--- config.mk ---
export PLATFORM = ihp-sg13g2
export DESIGN_NAME = wb_arbiter_2m
export DESIGN_NICKNAME = d
export VERILOG_FILES = /design/src/rtl/wb_arb_pkg.sv /design/src/rtl/wb_arb_watchdog.sv /design/src/rtl/wb_arbiter_2m.sv
export SDC_FILE = /design/constraint.sdc
export NUM_CORES = 1
export LEC_CHECK = 0
export ABC_CLOCK_PERIOD_IN_PS = 900
export BUFFER_PORTS_ARGS = -buffer_cell sg13g2_buf_4
export CORE_AREA = 30 30 123 145
export DETAILED_ROUTE_END_ITERATION = 7
export DIE_AREA = 0 0 153 175
export PLACE_DENSITY = 0.78
export SLEW_MARGIN = 20
export SYNTH_ARGS = -nofsm -noshare
export SYNTH_HDL_FRONTEND = slang
export SYNTH_SLANG_ARGS = --single-unit
--- constraint.sdc ---
create_clock -name clk -period 0.9 [get_ports clk]
set_input_delay 0.09 -clock clk [delete_from_list [all_inputs] [get_ports clk]]
set_output_delay 0.09 -clock clk [all_outputs]
set_load 0.02 [all_outputs]
--- src/rtl/wb_arb_pkg.sv ---
// Shared constants for the two-master Wishbone arbiter: bus widths and one-hot FSM encodings.
package wb_arb_pkg;

  localparam int WB_ADR_W = 36;
  localparam int WB_DAT_W = 32;
  localparam int WB_SEL_W = 4;

  localparam logic [2:0] ARB_IDLE = 3'b001;
  localparam logic [2:0] ARB_OWN0 = 3'b010;
  localparam logic [2:0] ARB_OWN1 = 3'b100;

  typedef enum logic [2:0] {
    S_IDLE = ARB_IDLE,
    S_OWN0 = ARB_OWN0,
    S_OWN1 = ARB_OWN1
  } arb_state_t;

endpackage

--- src/rtl/wb_arb_watchdog.sv ---
// Bus-hang watchdog: counts strobe cycles without ack and flags expiry on the last allowed cycle.
module wb_arb_watchdog #(
  parameter int TIMEOUT_CYCLES = 255
) (
  input  logic clk,
  input  logic nreset,
  input  logic clr,
  input  logic en,
  output logic expire
);

  localparam int CW     = (TIMEOUT_CYCLES > 0) ? $clog2(TIMEOUT_CYCLES + 1) : 1;
  localparam int TC_INT = (TIMEOUT_CYCLES > 0) ? TIMEOUT_CYCLES - 1 : 0;
  localparam logic [CW-1:0] TC  = TC_INT[CW-1:0];
  localparam logic [CW-1:0] ONE = CW'(1);

  logic [CW-1:0] cnt_q;

  always_ff @(posedge clk or negedge nreset) begin
    if (!nreset) begin
      cnt_q <= '0;
    end else if (clr) begin
      cnt_q <= '0;
    end else if (en && (cnt_q != '1)) begin
      cnt_q <= cnt_q + ONE;
    end
  end

  // The cycle that would reach TIMEOUT_CYCLES is the expiry cycle itself, so err fires on the Nth strobe.
  assign expire = (TIMEOUT_CYCLES > 0) && en && (cnt_q == TC);

endmodule

--- src/rtl/wb_arbiter_2m.sv ---
// Two-master Wishbone arbiter (m0 = LIMB/EC bridge, m1 = CPU side) with bus-hang watchdog.
//   state  | meaning
//   S_IDLE | no owner, slave outputs zero, arbitration of pending requests
//   S_OWN0 | master 0 owns the bus until it drops cyc or the watchdog fires
//   S_OWN1 | master 1 owns the bus until it drops cyc or the watchdog fires
import wb_arb_pkg::*;

module wb_arbiter_2m #(
  parameter bit FIXED_PRIO     = 1'b0,
  parameter int TIMEOUT_CYCLES = 255
) (
  input  logic                clk,
  input  logic                nreset,
  input  logic [WB_ADR_W-1:0] m0_adr_i,
  input  logic [WB_DAT_W-1:0] m0_dat_i,
  input  logic [WB_SEL_W-1:0] m0_sel_i,
  input  logic                m0_we_i,
  input  logic                m0_stb_i,
  input  logic                m0_cyc_i,
  output logic                m0_ack_o,
  output logic                m0_err_o,
  input  logic [WB_ADR_W-1:0] m1_adr_i,
  input  logic [WB_DAT_W-1:0] m1_dat_i,
  input  logic [WB_SEL_W-1:0] m1_sel_i,
  input  logic                m1_we_i,
  input  logic                m1_stb_i,
  input  logic                m1_cyc_i,
  output logic                m1_ack_o,
  output logic                m1_err_o,
  output logic [WB_DAT_W-1:0] m_dat_o,
  output logic [WB_ADR_W-1:0] s_adr_o,
  output logic [WB_DAT_W-1:0] s_dat_o,
  output logic [WB_SEL_W-1:0] s_sel_o,
  output logic                s_we_o,
  output logic                s_stb_o,
  output logic                s_cyc_o,
  input  logic [WB_DAT_W-1:0] s_dat_i,
  input  logic                s_ack_i,
  output logic [1:0]          grant_o,
  output logic                timeout_o
);

  arb_state_t state_q, state_d;
  logic       last_q, last_d;   // 0: m0 owned last, 1: m1 owned last
  logic       own0, own1;
  logic       expire;
  logic       timeout_q;

  assign own0 = (state_q == S_OWN0);
  assign own1 = (state_q == S_OWN1);

  always_ff @(posedge clk or negedge nreset) begin
    if (!nreset) begin
      state_q   <= S_IDLE;
      last_q    <= 1'b1;
      timeout_q <= 1'b0;
    end else begin
      state_q   <= state_d;
      last_q    <= last_d;
      timeout_q <= expire;
    end
  end

  always_comb begin
    state_d = state_q;
    last_d  = last_q;
    case (state_q)
      S_IDLE: begin
        if (m0_cyc_i && m1_cyc_i) begin
          if (FIXED_PRIO || last_q) state_d = S_OWN0;
          else                      state_d = S_OWN1;
        end else if (m0_cyc_i) begin
          state_d = S_OWN0;
        end else if (m1_cyc_i) begin
          state_d = S_OWN1;
        end
      end
      S_OWN0: begin
        if (!m0_cyc_i || expire) begin
          state_d = S_IDLE;
          last_d  = 1'b0;
        end
      end
      S_OWN1: begin
        if (!m1_cyc_i || expire) begin
          state_d = S_IDLE;
          last_d  = 1'b1;
        end
      end
      default: state_d = S_IDLE;
    endcase
  end

  always_comb begin
    s_adr_o = '0;
    s_dat_o = '0;
    s_sel_o = '0;
    s_we_o  = 1'b0;
    s_stb_o = 1'b0;
    s_cyc_o = 1'b0;
    if (own0) begin
      s_adr_o = m0_adr_i;
      s_dat_o = m0_dat_i;
      s_sel_o = m0_sel_i;
      s_we_o  = m0_we_i;
      s_stb_o = m0_stb_i & m0_cyc_i;
      s_cyc_o = m0_cyc_i;
    end else if (own1) begin
      s_adr_o = m1_adr_i;
      s_dat_o = m1_dat_i;
      s_sel_o = m1_sel_i;
      s_we_o  = m1_we_i;
      s_stb_o = m1_stb_i & m1_cyc_i;
      s_cyc_o = m1_cyc_i;
    end
  end

  wb_arb_watchdog #(
    .TIMEOUT_CYCLES(TIMEOUT_CYCLES)
  ) u_watchdog (
    .clk    (clk),
    .nreset (nreset),
    .clr    (~s_stb_o | s_ack_i | (state_q == S_IDLE)),
    .en     (s_stb_o & ~s_ack_i),
    .expire (expire)
  );

  // Ack also needs the owner's cyc so a slave ack arriving as the master releases is dropped.
  assign m0_ack_o  = s_ack_i & own0 & m0_cyc_i;
  assign m1_ack_o  = s_ack_i & own1 & m1_cyc_i;
  assign m0_err_o  = expire & own0;
  assign m1_err_o  = expire & own1;
  assign m_dat_o   = s_dat_i;
  assign grant_o   = {own1, own0};
  assign timeout_o = timeout_q;

endmodule

-- Word-level counts from Yosys, hierarchy flattened
Cells that the tools add are included.
- output and inout port bits: 114
- flip-flop bits (word level): 13
- logic and storage cells: 61
- input port bits: 185
- muxes and demuxes: 24
- bitwise operators: 13
- add/sub/neg operators: 1
- eq/ne operators: 8
- reductions and logical operators: 11
- operators with widths (cell ; count):
    two-way mux 36 bit ; 2
    two-way mux 32 bit ; 2
    two-way mux 3 bit ; 6
    two-way mux 8 bit ; 2
    bitwise AND 1 bit ; 9
    case mux 3 bit (3 select lines) ; 1
    adder 8 x 1 -> 8 bit (second input constant) ; 1
    == test 8 bit (second input constant) ; 1
    two-way mux 1 bit ; 8
    two-way mux 4 bit ; 2
    inequality test 8 bit (second input constant) ; 1
    AND reduction 3 bit ; 2
    inequality test 2 x 1 -> 1 bit (second input constant) ; 2
    inequality test 4 bit (second input constant) ; 1
    nonzero test 2 bit ; 2
    == test 3 x 1 -> 1 bit (second input constant) ; 1
    == test 3 x 2 -> 1 bit (second input constant) ; 1
    == test 3 bit (second input constant) ; 1
    logical AND 1 bit ; 3
    zero test 1 bit ; 2
    logical OR 1 bit ; 2
    NOT 1 bit ; 2
    bitwise OR 1 bit ; 2
    case mux 1 bit (2 select lines) ; 1

-- Longest topological paths before layout
Gate-level depths: netlist (run 1).
- depth in word-level cells: 8
- depth in mapped cells: 8
- depth with buffers taken out: 5

-- Cells and area by module
From an unflattened synthesis (run 1), not the netlist that was laid out.
- cell total of the unflattened synthesis: 365
- area, all modules: 3694.0 µm²
- modules (own cells, without submodules) (module ; cells an instance ; seq. area each (µm²) ; times used ; area an instance (µm²)):
    wb_arbiter_2m ; 317 ; 244.9 ; 1 ; 2884.8
    wb_arb_watchdog ; 48 ; 391.9 ; 1 ; 809.2

-- Worst setup path after synthesis (run 1)
OpenSTA, ideal clock, no wires.
- path type: register to register
- from: register u_watchdog.cnt_q[5]
- to: register last_q
- stages on the path, launching flop included: 6
- path buffers: 0
- setup time: 0.120 ns
- period minus slack after synthesis: 1.041 ns
- required time: 0.780 ns
- slack: -0.141 ns
- data arrival time: 0.921 ns
- path through: dfrbpq_1 > and4_1 > and4_1 > o21ai_1 > nor3_2 > nand3b_1
- cells in the longest elaborated chain, start to end: 5
- elaborated cells between the ends (all ways): 7
- those cells by class: eq/ne: 3; reduce/logical: 4
- RTL lines (element ; RTL line ; RTL):
    from (decl) ; wb_arb_watchdog.sv:17 ; logic [CW-1:0] cnt_q;
    from (signal assigned) ; wb_arb_watchdog.sv:25 ; cnt_q <= cnt_q + ONE;
    == test 8 bit * ; wb_arb_watchdog.sv:30 ; assign expire = (TIMEOUT_CYCLES > 0) && en && (cnt_q == TC);
    logical AND 1 bit * ; wb_arb_watchdog.sv:30 ;
    logical OR 1 bit (on tied branches) ; wb_arbiter_2m.sv:85, wb_arbiter_2m.sv:79 ;
    inequality test 2 x 1 -> 1 bit (no line) ; - ;
    AND reduction 3 bit (no line) * ; - ;
    to (signal assigned) ; wb_arbiter_2m.sv:59 ; last_q <= last_d;
    to (decl) ; wb_arbiter_2m.sv:44 ; logic last_q, last_d;
Mark *: on every way between the ends. The rest lies on a longest branch, timed or not.
A chain may end at the register's enable or synchronous reset.

-- Final worst setup path (run 1)
- from: register state_q[1]
- to: output s_dat_o[18]
- cells in the longest elaborated chain, start to end: 3
- elaborated cells between the ends (all ways): 4
- those cells by class: eq/ne: 2; mux: 2
- RTL lines (element ; RTL line ; RTL):
    from (decl) ; wb_arbiter_2m.sv:43 ; arb_state_t state_q, state_d;
    from (signal assigned) ; wb_arbiter_2m.sv:58 ; state_q <= state_d;
    == test 3 bit ; wb_arbiter_2m.sv:50 ; assign own1 = (state_q == S_OWN1);
    two-way mux 32 bit ; wb_arbiter_2m.sv:108 ; end else if (own1) begin
    two-way mux 32 bit * ; wb_arbiter_2m.sv:101 ; if (own0) begin
    to (decl) ; wb_arbiter_2m.sv:32 ; output logic [WB_DAT_W-1:0] s_dat_o,
Marks and branches as above.

==> flow_metrics.env, run 1 <==
export IMPL_status="complete, but fails checks"
export IMPL_violations="setup timing"
export IMPL_finalSetupTns_ps=-20600
export IMPL_arrival_ps=1140
export IMPL_drive_gt1_share_pct=62.3
export IMPL_finalCritPeriodShare_pct=136
export IMPL_drtPass1Iterations=4
export IMPL_gr_usage_all_layers_pct=10.2
export IMPL_rows=30
export IMPL_fin_skew_ps=0.335
export IMPL_rsz0062_at_grt="true"
export IMPL_num_vias=2937
export IMPL_clock_sinks=13
export IMPL_cts_buffers=3
export IMPL_rr_worst_depth=8
export IMPL_syn_inst=281
export IMPL_wl_per_cell_um=38.5
export IMPL_power_density_mw_per_mm2=724
export IMPL_cp_required_ps=810
export IMPL_cap_violations=0
export IMPL_grt_ovfl_total=0
export IMPL_drc=0
export IMPL_drt_total_wl_um=21000
export IMPL_clk_latency_ps=170
export IMPL_grt_start_max_net_pins=9
export IMPL_core_mm2=0.0105
export IMPL_worst_setup_path_end_kind="output pin"
export IMPL_r2r_start="state_q[0]$_DFFE_PN1P_"
export IMPL_io_pin_count=299
export IMPL_synth_top_area_share_pct=27.8
export IMPL_pwr_share_clk_pct=4.4
export IMPL_tightestPinTransition_ps=182
export IMPL_cts_clk_slew_worst_paths_ps=50
export IMPL_r2r_end="last_q$_DFFE_PN1P_"
export IMPL_syn_avg_cell_area_um2=10.4
export IMPL_ys_top_cells_by_area="a22oi_1, dfrbpq_1, inv_1"
export IMPL_fillers=407
export IMPL_p_sw_share_pct=35.4
export IMPL_period_needed_ps=1230
export IMPL_grt_pass1_wl_um=28500
export IMPL_r2r_slack_ps=-210
export IMPL_die_area_mm2=0.0268
export IMPL_multi_input_area_mm2=0.00145
export IMPL_cts_root_buffer="buf_4"
export IMPL_p_comb_share_pct=79.2
export IMPL_die_width_um=153
export IMPL_area_delta_synth_final_pct=172
export IMPL_dr_first_iter_drc_count=221
export IMPL_diodes=0
export IMPL_seq_area_frac_synth_pct=21.8
export IMPL_htree_levels=1
export IMPL_ant_nets=0
export IMPL_drv_fanout=0
export IMPL_yosysTopAreaCell="a22oi_1"
export IMPL_startpoint_type="flop"
export IMPL_start_util_pct=27.9
export IMPL_leakagePower_uw=0.297
export IMPL_cts_tree="built"
export IMPL_setup_viol=94
export IMPL_synth_cell_types=24
export IMPL_max_freq_ghz=0.814
export IMPL_routabilityCongestion=0.673
export IMPL_ys_flop_type="dfrbpq_1"
export IMPL_dp_hpwl_um=17200
export IMPL_preCtsSetupSlack_ps=-153
export IMPL_finalHoldViolations=0
export IMPL_slew_viol_final=0
export IMPL_via_per_inst=5.38
export IMPL_internal_power_uw=3730
export IMPL_cp_max_fo=8
export IMPL_slew_headroom_pct=92.7
export IMPL_final_common_cell="buf_4"
export IMPL_mostFrequentLayoutCells="buf_4, buf_8, a22oi_1"
export IMPL_port_buffers=234
export IMPL_yosys_warnings=1
export IMPL_crit_path_start="state_q[1]$_DFFE_PN0P_"
export IMPL_ys_ff_latch=13
export IMPL_hp_class="in2async"
export IMPL_peakVddDrop_v=0.00666
export IMPL_grt_pass1_vias=3150
export IMPL_nWellTaps=0
export IMPL_clockBufferDepth=2
export IMPL_seqCellArea_um2=642
export IMPL_syn_num_nets=466
export IMPL_critPathKind="reg2out"
export IMPL_p_sw_uw=2050
export IMPL_postCtsHoldBufs=0
export IMPL_syn_cell_area_mm2=0.00293
export IMPL_pwr_share_seq_pct=16.4
export IMPL_finalNetCount=732
export IMPL_fin_ws_ps=-328
export IMPL_die_height_um=175
export IMPL_antenna_found_initial=0
worst max path at each step:
stage | slack, ps | to | cells after the start
final | -330 | s_dat_o[18] | 8
after global routing | -350 | s_dat_o[18] | 8
after CTS | -250 | s_adr_o[19] | 8
after detailed placement | -150 | s_sel_o[0] | 7
after global placement | -110 | s_dat_o[26] | 7
after floorplan | -140 | last_q$_DFFE_PN1P_ | 5
cell usage after synthesis (2+ instances only):
cell type and n:
nand3b_1 2, nor3_1 6, nor2_1 14, dfrbpq_1 13, inv_1 79, buf_4 7, nor2b_2 2, nand3_1 5
and4_1 4, buf_2 3, and2_1 2, a22oi_1 75, or2_1 2, xor2_1 2, a21oi_1 2, nand2_1 6
buf_1 41, nand2b_1 4, nor3_2 2, o21ai_1 6
flip-flops by register name (all words and copies together), names as in the netlist:
register	count
last_q	1
u_watchdog.cnt_q	8
timeout_o	1
state_q	3
per-stage QoR:
stage	util (%)	std cells	power (uW)	hold slack (ps)	instance area, um^2
finish	75.9	546	5770	118	7980
global route	75.9	546	6000	109	7980
CTS	73.4	542	5500	115	7710
detailed placement	63.9	525	4210	180	6710
global placement	63.9	525	4160	180	6710
floorplan	-	281	2420	187	3050
power by group through the flow:
stage / clock [uW] / sequential (uW) / combinational, uW
3_5_place_dp: 0 / 938 / 3280
5_1_grt: 280 / 952 / 4770
6_report: 254 / 948 / 4570
4_1_cts: 260 / 935 / 4310
3_3_place_gp: 0 / 933 / 3220
2_1_floorplan: 0 / 929 / 1490
logic make-up (layout without fill, tap and decap cells):
family | Yosys count | in the layout | synth area share, %
AO/OA/AOI/OAI | 83 | 83 | 30.3
buffers and inverters | 131 | 396 | 30.1
XOR/XNOR | 3 | 3 | 1.49
AND/OR/NAND/NOR | 51 | 51 | 16.4
flip-flops | 13 | 13 | 21.8
area by class of cell:
| class | count | share of cell area (%) |
|---|---|---|
| clock buffer | 3 | 0.546 |
| clock inverter | 1 | 0.0682 |
| inverter | 79 | 6.53 |
| multi-input combinational | 137 | 18.2 |
| sequential | 13 | 8.05 |
| timing repair buffer | 313 | 66.6 |
critical path, cell delays in order (launching register included):
cell and delay (ps):
dfrbpq_2 220, buf_1 70, or2_1 110, inv_4 70
buf_16 90, buf_16 80, a22oi_1 160, inv_2 70
buf_8 90
repair_timing:
| item | CTS | global route |
|---|---|---|
| pin swaps | 61 | 24 |
| gates cloned | 0 | 0 |
| setup buffers | 17 | 5 |
| setup endpoints to repair | 93 | 94 |
| resized for setup | 95 | 33 |
layer usage:
| metal | wire, um | vias up | track usage (%) |
|---|---|---|---|
| Metal3 | 9860 | 101 | 17.1 |
| Metal4 | 651 | 0 | 0.959 |
| Metal2 | 10500 | 1387 | 23.5 |
| Metal1 | - | 1449 | - |
| Metal5 | 0 | - | 0 |
Power figures use the tool's default switching activity.
==> inputs of run 2 (changes only) <==
==> constraint.sdc (replaced) <==
create_clock -name clk -period 0.9 [get_ports clk]
set_input_delay 0.135 -clock clk [delete_from_list [all_inputs] [get_ports clk]]
set_output_delay 0.135 -clock clk [all_outputs]
set_load 0.02 [all_outputs]
==> run 2 against run 1 <==
The run still ends with setup timing unresolved. Cell area increased by 3.7%. Via count increased by 2.5%. Critical path depth unchanged. Sequential share of layout area decreased by 0.24 points. Sequential cell count unchanged. Wire length increased by 4.1%. Hold slack improved by 37 ps. Final cell count increased by 0.18%. Core utilization increased by 2.8 points. Global-route usage increased by 0.25 points. Power increased by 6.2%. Largest power group unchanged. Highest routed layer is now Metal5.
==> flow_metrics.env, run 2 (synthesis results as in run 1) <==
export IMPL_multi_input_area_mm2=0.00147
export IMPL_crit_chain="nand2_2 > or2_1 > inv_4 > buf_16 > buf_16 > a22oi_1 > inv_2 > buf_8"
export IMPL_wl_metal3_um=10800
export IMPL_startpoint_type="flop"
export IMPL_cts_clk_slew_worst_paths_ps=50
export IMPL_final_common_cell="buf_4"
export IMPL_slew_headroom_pct=91.1
export IMPL_start_util_pct=27.9
export IMPL_drv_fanout=0
export IMPL_regMostFlops="u_watchdog.cnt_q"
export IMPL_grt_ovfl_total=0
export IMPL_wl_per_cell_um=40.0
export IMPL_max_stage_delay_ps=210
export IMPL_design_area_mm2=0.00827
export IMPL_cts_root_buffer="buf_4"
export IMPL_drive_gt1_share_pct=65.8
export IMPL_status="complete, but fails checks"
export IMPL_cts_buffers=3
export IMPL_grt_pass1_vias=3167
export IMPL_core_mm2=0.0105
export IMPL_cp_required_ps=760
export IMPL_fin_skew_ps=0.584
export IMPL_dr_first_iter_drc_count=216
export IMPL_finalNetCount=733
export IMPL_tightestPinTransition_ps=224
export IMPL_fin_ws_ps=-339
export IMPL_rows=30
export IMPL_port_buffers=234
export IMPL_area_delta_synth_final_pct=182
export IMPL_clock_sinks=13
export IMPL_cp_slowest_cell="dfrbpq_2"
export IMPL_postCtsHoldBufs=0
export IMPL_mostFrequentLayoutCells="buf_4, buf_8, a22oi_1"
export IMPL_place_inst=522
export IMPL_p_sw_uw=2140
export IMPL_slew_viol_final=0
export IMPL_p_sw_share_pct=34.9
export IMPL_leakagePower_uw=0.291
export IMPL_nWellTaps=0
export IMPL_cp_num_cells=8
export IMPL_diodes=0
export IMPL_pwr_share_clk_pct=4.2
export IMPL_r2r_start="state_q[2]$_DFFE_PN0P_"
export IMPL_crit_path_start="state_q[2]$_DFFE_PN0P_"
export IMPL_num_vias=3010
export IMPL_setup_viol=94
export IMPL_cts_tree="built"
export IMPL_wl_metal2_um=10200
export IMPL_clockBufferDepth=2
export IMPL_power_density_mw_per_mm2=741
export IMPL_largest_reg_flops=8
export IMPL_drtPass1Iterations=4
export IMPL_critPathKind="reg2out"
export IMPL_dp_hpwl_um=16700
export IMPL_gr_usage_all_layers_pct=10.4
export IMPL_grt_start_max_net_pins=9
export IMPL_endpoint="s_dat_o[16]"
export IMPL_r2r_slack_ps=-300
export IMPL_arrival_ps=1100
export IMPL_die_height_um=175
export IMPL_peakVddDrop_v=0.0130
export IMPL_ant_nets=0
export IMPL_cpLargestDelayFamily="buffers and inverters"
export IMPL_routabilityCongestion=0.702
export IMPL_p_comb_share_pct=80.5
export IMPL_htree_levels=1
export IMPL_die_area_mm2=0.0268
export IMPL_path_buf_inv=5
export IMPL_drc=0
export IMPL_power_uw=6130
export IMPL_io_pin_count=299
export IMPL_rr_worst_depth=10
export IMPL_clk_latency_ps=180
export IMPL_pwr_share_seq_pct=15.4
export IMPL_antenna_found_initial=0
export IMPL_largestRegisters="u_watchdog.cnt_q: 8 flops, state_q: 3 flops"
export IMPL_via_per_inst=5.50
export IMPL_finalHoldViolations=0
export IMPL_preCtsSetupSlack_ps=-247
export IMPL_worst_setup_path_end_kind="output pin"
export IMPL_fillers=380
export IMPL_hp_class="in2async"
export IMPL_period_needed_ps=1240
export IMPL_max_freq_ghz=0.807
export IMPL_violations="setup timing"
export IMPL_rsz0062_at_grt="true"
export IMPL_grt_pass1_wl_um=29000
export IMPL_wl_metal4_um=890
export IMPL_place_area_mm2=0.00660
export IMPL_r2r_end="state_q[0]$_DFFE_PN1P_"
export IMPL_finalSetupTns_ps=-23390
export IMPL_cp_common_cell="buf_16"
export IMPL_die_width_um=153
export IMPL_fin_cells=547
export IMPL_cap_violations=0
export IMPL_internal_power_uw=3990
export IMPL_drt_total_wl_um=21900
export IMPL_cp_max_fo=8
export IMPL_finalCritPeriodShare_pct=138
export IMPL_seqCellArea_um2=646
## run 2: cell types whose count changed in the layout (fill, tap and decap cells not counted), sizes merged
cell  before  now
buf      316  317
## run 2: area by class of cell
type,count,area share (%)
timing repair buffer,314,67.3
multi-input combinational,137,17.7
sequential,13,7.81
inverter,79,6.61
clock buffer,3,0.527
clock inverter,1,0.0658
## run 2: timing repair
action | in CTS | in global routing
setup buffers | 19 | 9
gates resized for setup | 133 | 22
pin swaps | 74 | 44
gates cloned | 0 | 0
endpoints found under the setup margin | 93 | 94
## run 2: worst min-delay path by stage
stage                                       to  slack (ps)  cells after the start
2_1_floorplan               last_q$_DFFE_PN1P_         230                      0
3_3_place_gp                       m_dat_o[16]         270                      0
3_5_place_dp                       m_dat_o[16]         270                      0
4_1_cts        u_watchdog.cnt_q[6]$_DFFE_PN0P_         150                      1
5_1_grt        u_watchdog.cnt_q[6]$_DFFE_PN0P_         140                      1
6_report       u_watchdog.cnt_q[5]$_DFFE_PN0P_         160                      1
## run 2: worst reg2reg max path: stages, from the launching register on
cell and delay (ps):
dfrbpq_2 210, buf_1 90, nor2b_2 40, and4_1 100, o21ai_1 150, buf_2 120, buf_1 60, buf_1 60
buf_2 80, nand3b_1 100, o21ai_1 60
## run 2: metrics by stage
stage / hold slack (ps) / util, %
floorplan: 232 / -
global placement: 270 / 62.7
CTS: 153 / 76.1
finish: 155 / 78.7
detailed placement: 270 / 62.8
global route: 145 / 78.7
## run 2: power by group through the flow
stage / clock [uW] / sequential (uW) / combinational [uW]
6_report: 255 / 941 / 4930
5_1_grt: 289 / 944 / 5110
4_1_cts: 264 / 940 / 4580
3_5_place_dp: 0 / 951 / 3130
3_3_place_gp: 0 / 945 / 3090
2_1_floorplan: 0 / 942 / 1730
## run 2: per-layer routing
layer | track usage, % | part of all wire [%]
Metal2 | 23.9 | 47
Metal3 | 18.2 | 49
Metal4 | 0.252 | 4.1
Metal5 | 0 | 0.014
==> inputs of run 3 (changes only) <==
- SETUP_SLACK_MARGIN: default -> 0.5
==> run 3 against run 2 <==
The flow still finishes with violations (setup timing). Via count increased by 0.70%. Non-clock buffer count increased by 1. Die area unchanged. Hold slack improved by 9.8 ps. Critical endpoint is now s_dat_o[1]. Clock skew increased by 3.4 ps. Clock-buffer cell count unchanged. Cell area decreased by 1.9%.
==> flow_metrics.env, run 3 (synthesis results as in run 1) <==
export IMPL_die_width_um=153
export IMPL_cap_violations=0
export IMPL_gr_usage_all_layers_pct=10.2
export IMPL_fin_skew_ps=3.95
export IMPL_cts_tree="built"
export IMPL_max_freq_ghz=0.794
export IMPL_drtPass1Iterations=4
export IMPL_regMostFlops="u_watchdog.cnt_q"
export IMPL_arrival_ps=1120
export IMPL_port_buffers=234
export IMPL_htree_levels=1
export IMPL_finalNetCount=734
export IMPL_drc=0
export IMPL_grt_start_max_net_pins=9
export IMPL_fin_util_pct=77.2
export IMPL_clockBufferDepth=2
export IMPL_drive_gt1_share_pct=68.4
export IMPL_nWellTaps=0
export IMPL_design_area_mm2=0.00811
export IMPL_finalSetupTns_ps=-25890
export IMPL_slew_viol_final=0
export IMPL_mostFrequentLayoutCells="buf_4, buf_8, a22oi_1"
export IMPL_rows=30
export IMPL_wl_per_cell_um=38.7
export IMPL_violations="setup timing"
export IMPL_power_density_mw_per_mm2=729
export IMPL_io_pin_count=299
export IMPL_cts_root_buffer="buf_4"
export IMPL_worst_setup_path_end_kind="output pin"
export IMPL_drv_fanout=0
export IMPL_dr_first_iter_drc_count=226
export IMPL_slew_headroom_pct=92.2
export IMPL_leakagePower_uw=0.287
export IMPL_setup_viol=94
export IMPL_num_vias=3031
export IMPL_cts_buffers=3
export IMPL_start_util_pct=27.9
export IMPL_status="complete, but fails checks"
export IMPL_hp_class="in2async"
export IMPL_ant_nets=0
export IMPL_die_area_mm2=0.0268
export IMPL_hold_slack_ps=165
export IMPL_cp_max_fo=7
export IMPL_fillers=426
export IMPL_cts_clk_slew_worst_paths_ps=50
export IMPL_place_area_mm2=0.00673
export IMPL_largest_reg_flops=8
export IMPL_grt_pass1_vias=3178
export IMPL_final_common_cell="buf_4"
export IMPL_postCtsHoldBufs=0
export IMPL_largestRegisters="u_watchdog.cnt_q: 8 flops, state_q: 3 flops"
export IMPL_finalHoldViolations=0
export IMPL_routabilityCongestion=0.650
export IMPL_power_uw=5910
export IMPL_area_delta_synth_final_pct=177
export IMPL_tightestPinTransition_ps=197
export IMPL_core_mm2=0.0105
export IMPL_drt_total_wl_um=21200
export IMPL_cp_required_ps=760
export IMPL_dp_hpwl_um=16900
export IMPL_clock_sinks=13
export IMPL_die_height_um=175
export IMPL_rsz0062_at_grt="true"
export IMPL_startpoint_type="flop"
export IMPL_grt_pass1_wl_um=28500
export IMPL_diodes=0
export IMPL_via_per_inst=5.53
export IMPL_finalCritPeriodShare_pct=140
export IMPL_period_needed_ps=1260
export IMPL_critPathKind="reg2out"
export IMPL_fin_ws_ps=-359
export IMPL_clk_latency_ps=180
export IMPL_antenna_found_initial=0
export IMPL_peakVddDrop_v=0.0246
export IMPL_grt_ovfl_total=0
-- run 3: path summary, 6_finish.rpt --
path | from | to | slack (ps) | cells past startpoint
setup / recovery | state_q[2]$_DFFE_PN0P_ | s_dat_o[1] | -360 | 8
hold / removal | nreset | u_watchdog.cnt_q[6]$_DFFE_PN0P_ | 160 | 1
setup reg to reg | state_q[2]$_DFFE_PN0P_ | last_q$_DFFE_PN1P_ | -280 | 9
hold reg to reg | last_q$_DFFE_PN1P_ | last_q$_DFFE_PN1P_ | 370 | 2
max in group asynchronous | nreset | timeout_o$_DFF_PN0_ | 540 | 2
min in group clk | s_dat_i[19] | m_dat_o[19] | 270 | 0
-- run 3: where the power goes --
group          switching, uW  internal, uW
combinational           1910          2790
sequential              61.9           890
clock                    130           127
total                   2100          3810
-- run 3: timing repair --
action | CTS | global route
resized for setup | 102 | 15
endpoints found under the setup margin | 95 | 95
pin swaps | 66 | 47
cloned | 0 | 0
setup buffers | 15 | 10
-- run 3: through the flow --
step,cells,setup WS [ps]
detailed placement,519,-150
floorplan,281,-139
global route,548,-418
CTS,538,-293
finish,548,-359
global placement,519,-119
-- run 3: worst max-delay path, stage by stage (launching register included) --
cell,delay [ps]
dfrbpq_2,220
nand2_2,50
or2_1,150
inv_4,90
buf_2,100
buf_4,100
a22oi_1,90
inv_2,40
buf_4,100
-- run 3: layout make-up --
type                            count  area (um^2)  share of cell area (%)
Clock inverter                      1         5.44                  0.0671
Clock buffer                        3         43.5                   0.537
Multi-Input combinational cell    137         1480                    18.3
Timing Repair Buffer              315         5370                    66.2
Inverter                           79          570                    7.02
Sequential cell                    13          644                    7.94
-- run 3: layer usage --
layer	vias to the layer above	routed length [um]	track usage, %
Metal5	-	59	0
Metal4	4	1070	0.723
Metal3	141	9960	17.2
Metal2	1440	10100	23.8
Metal1	1446	-	-
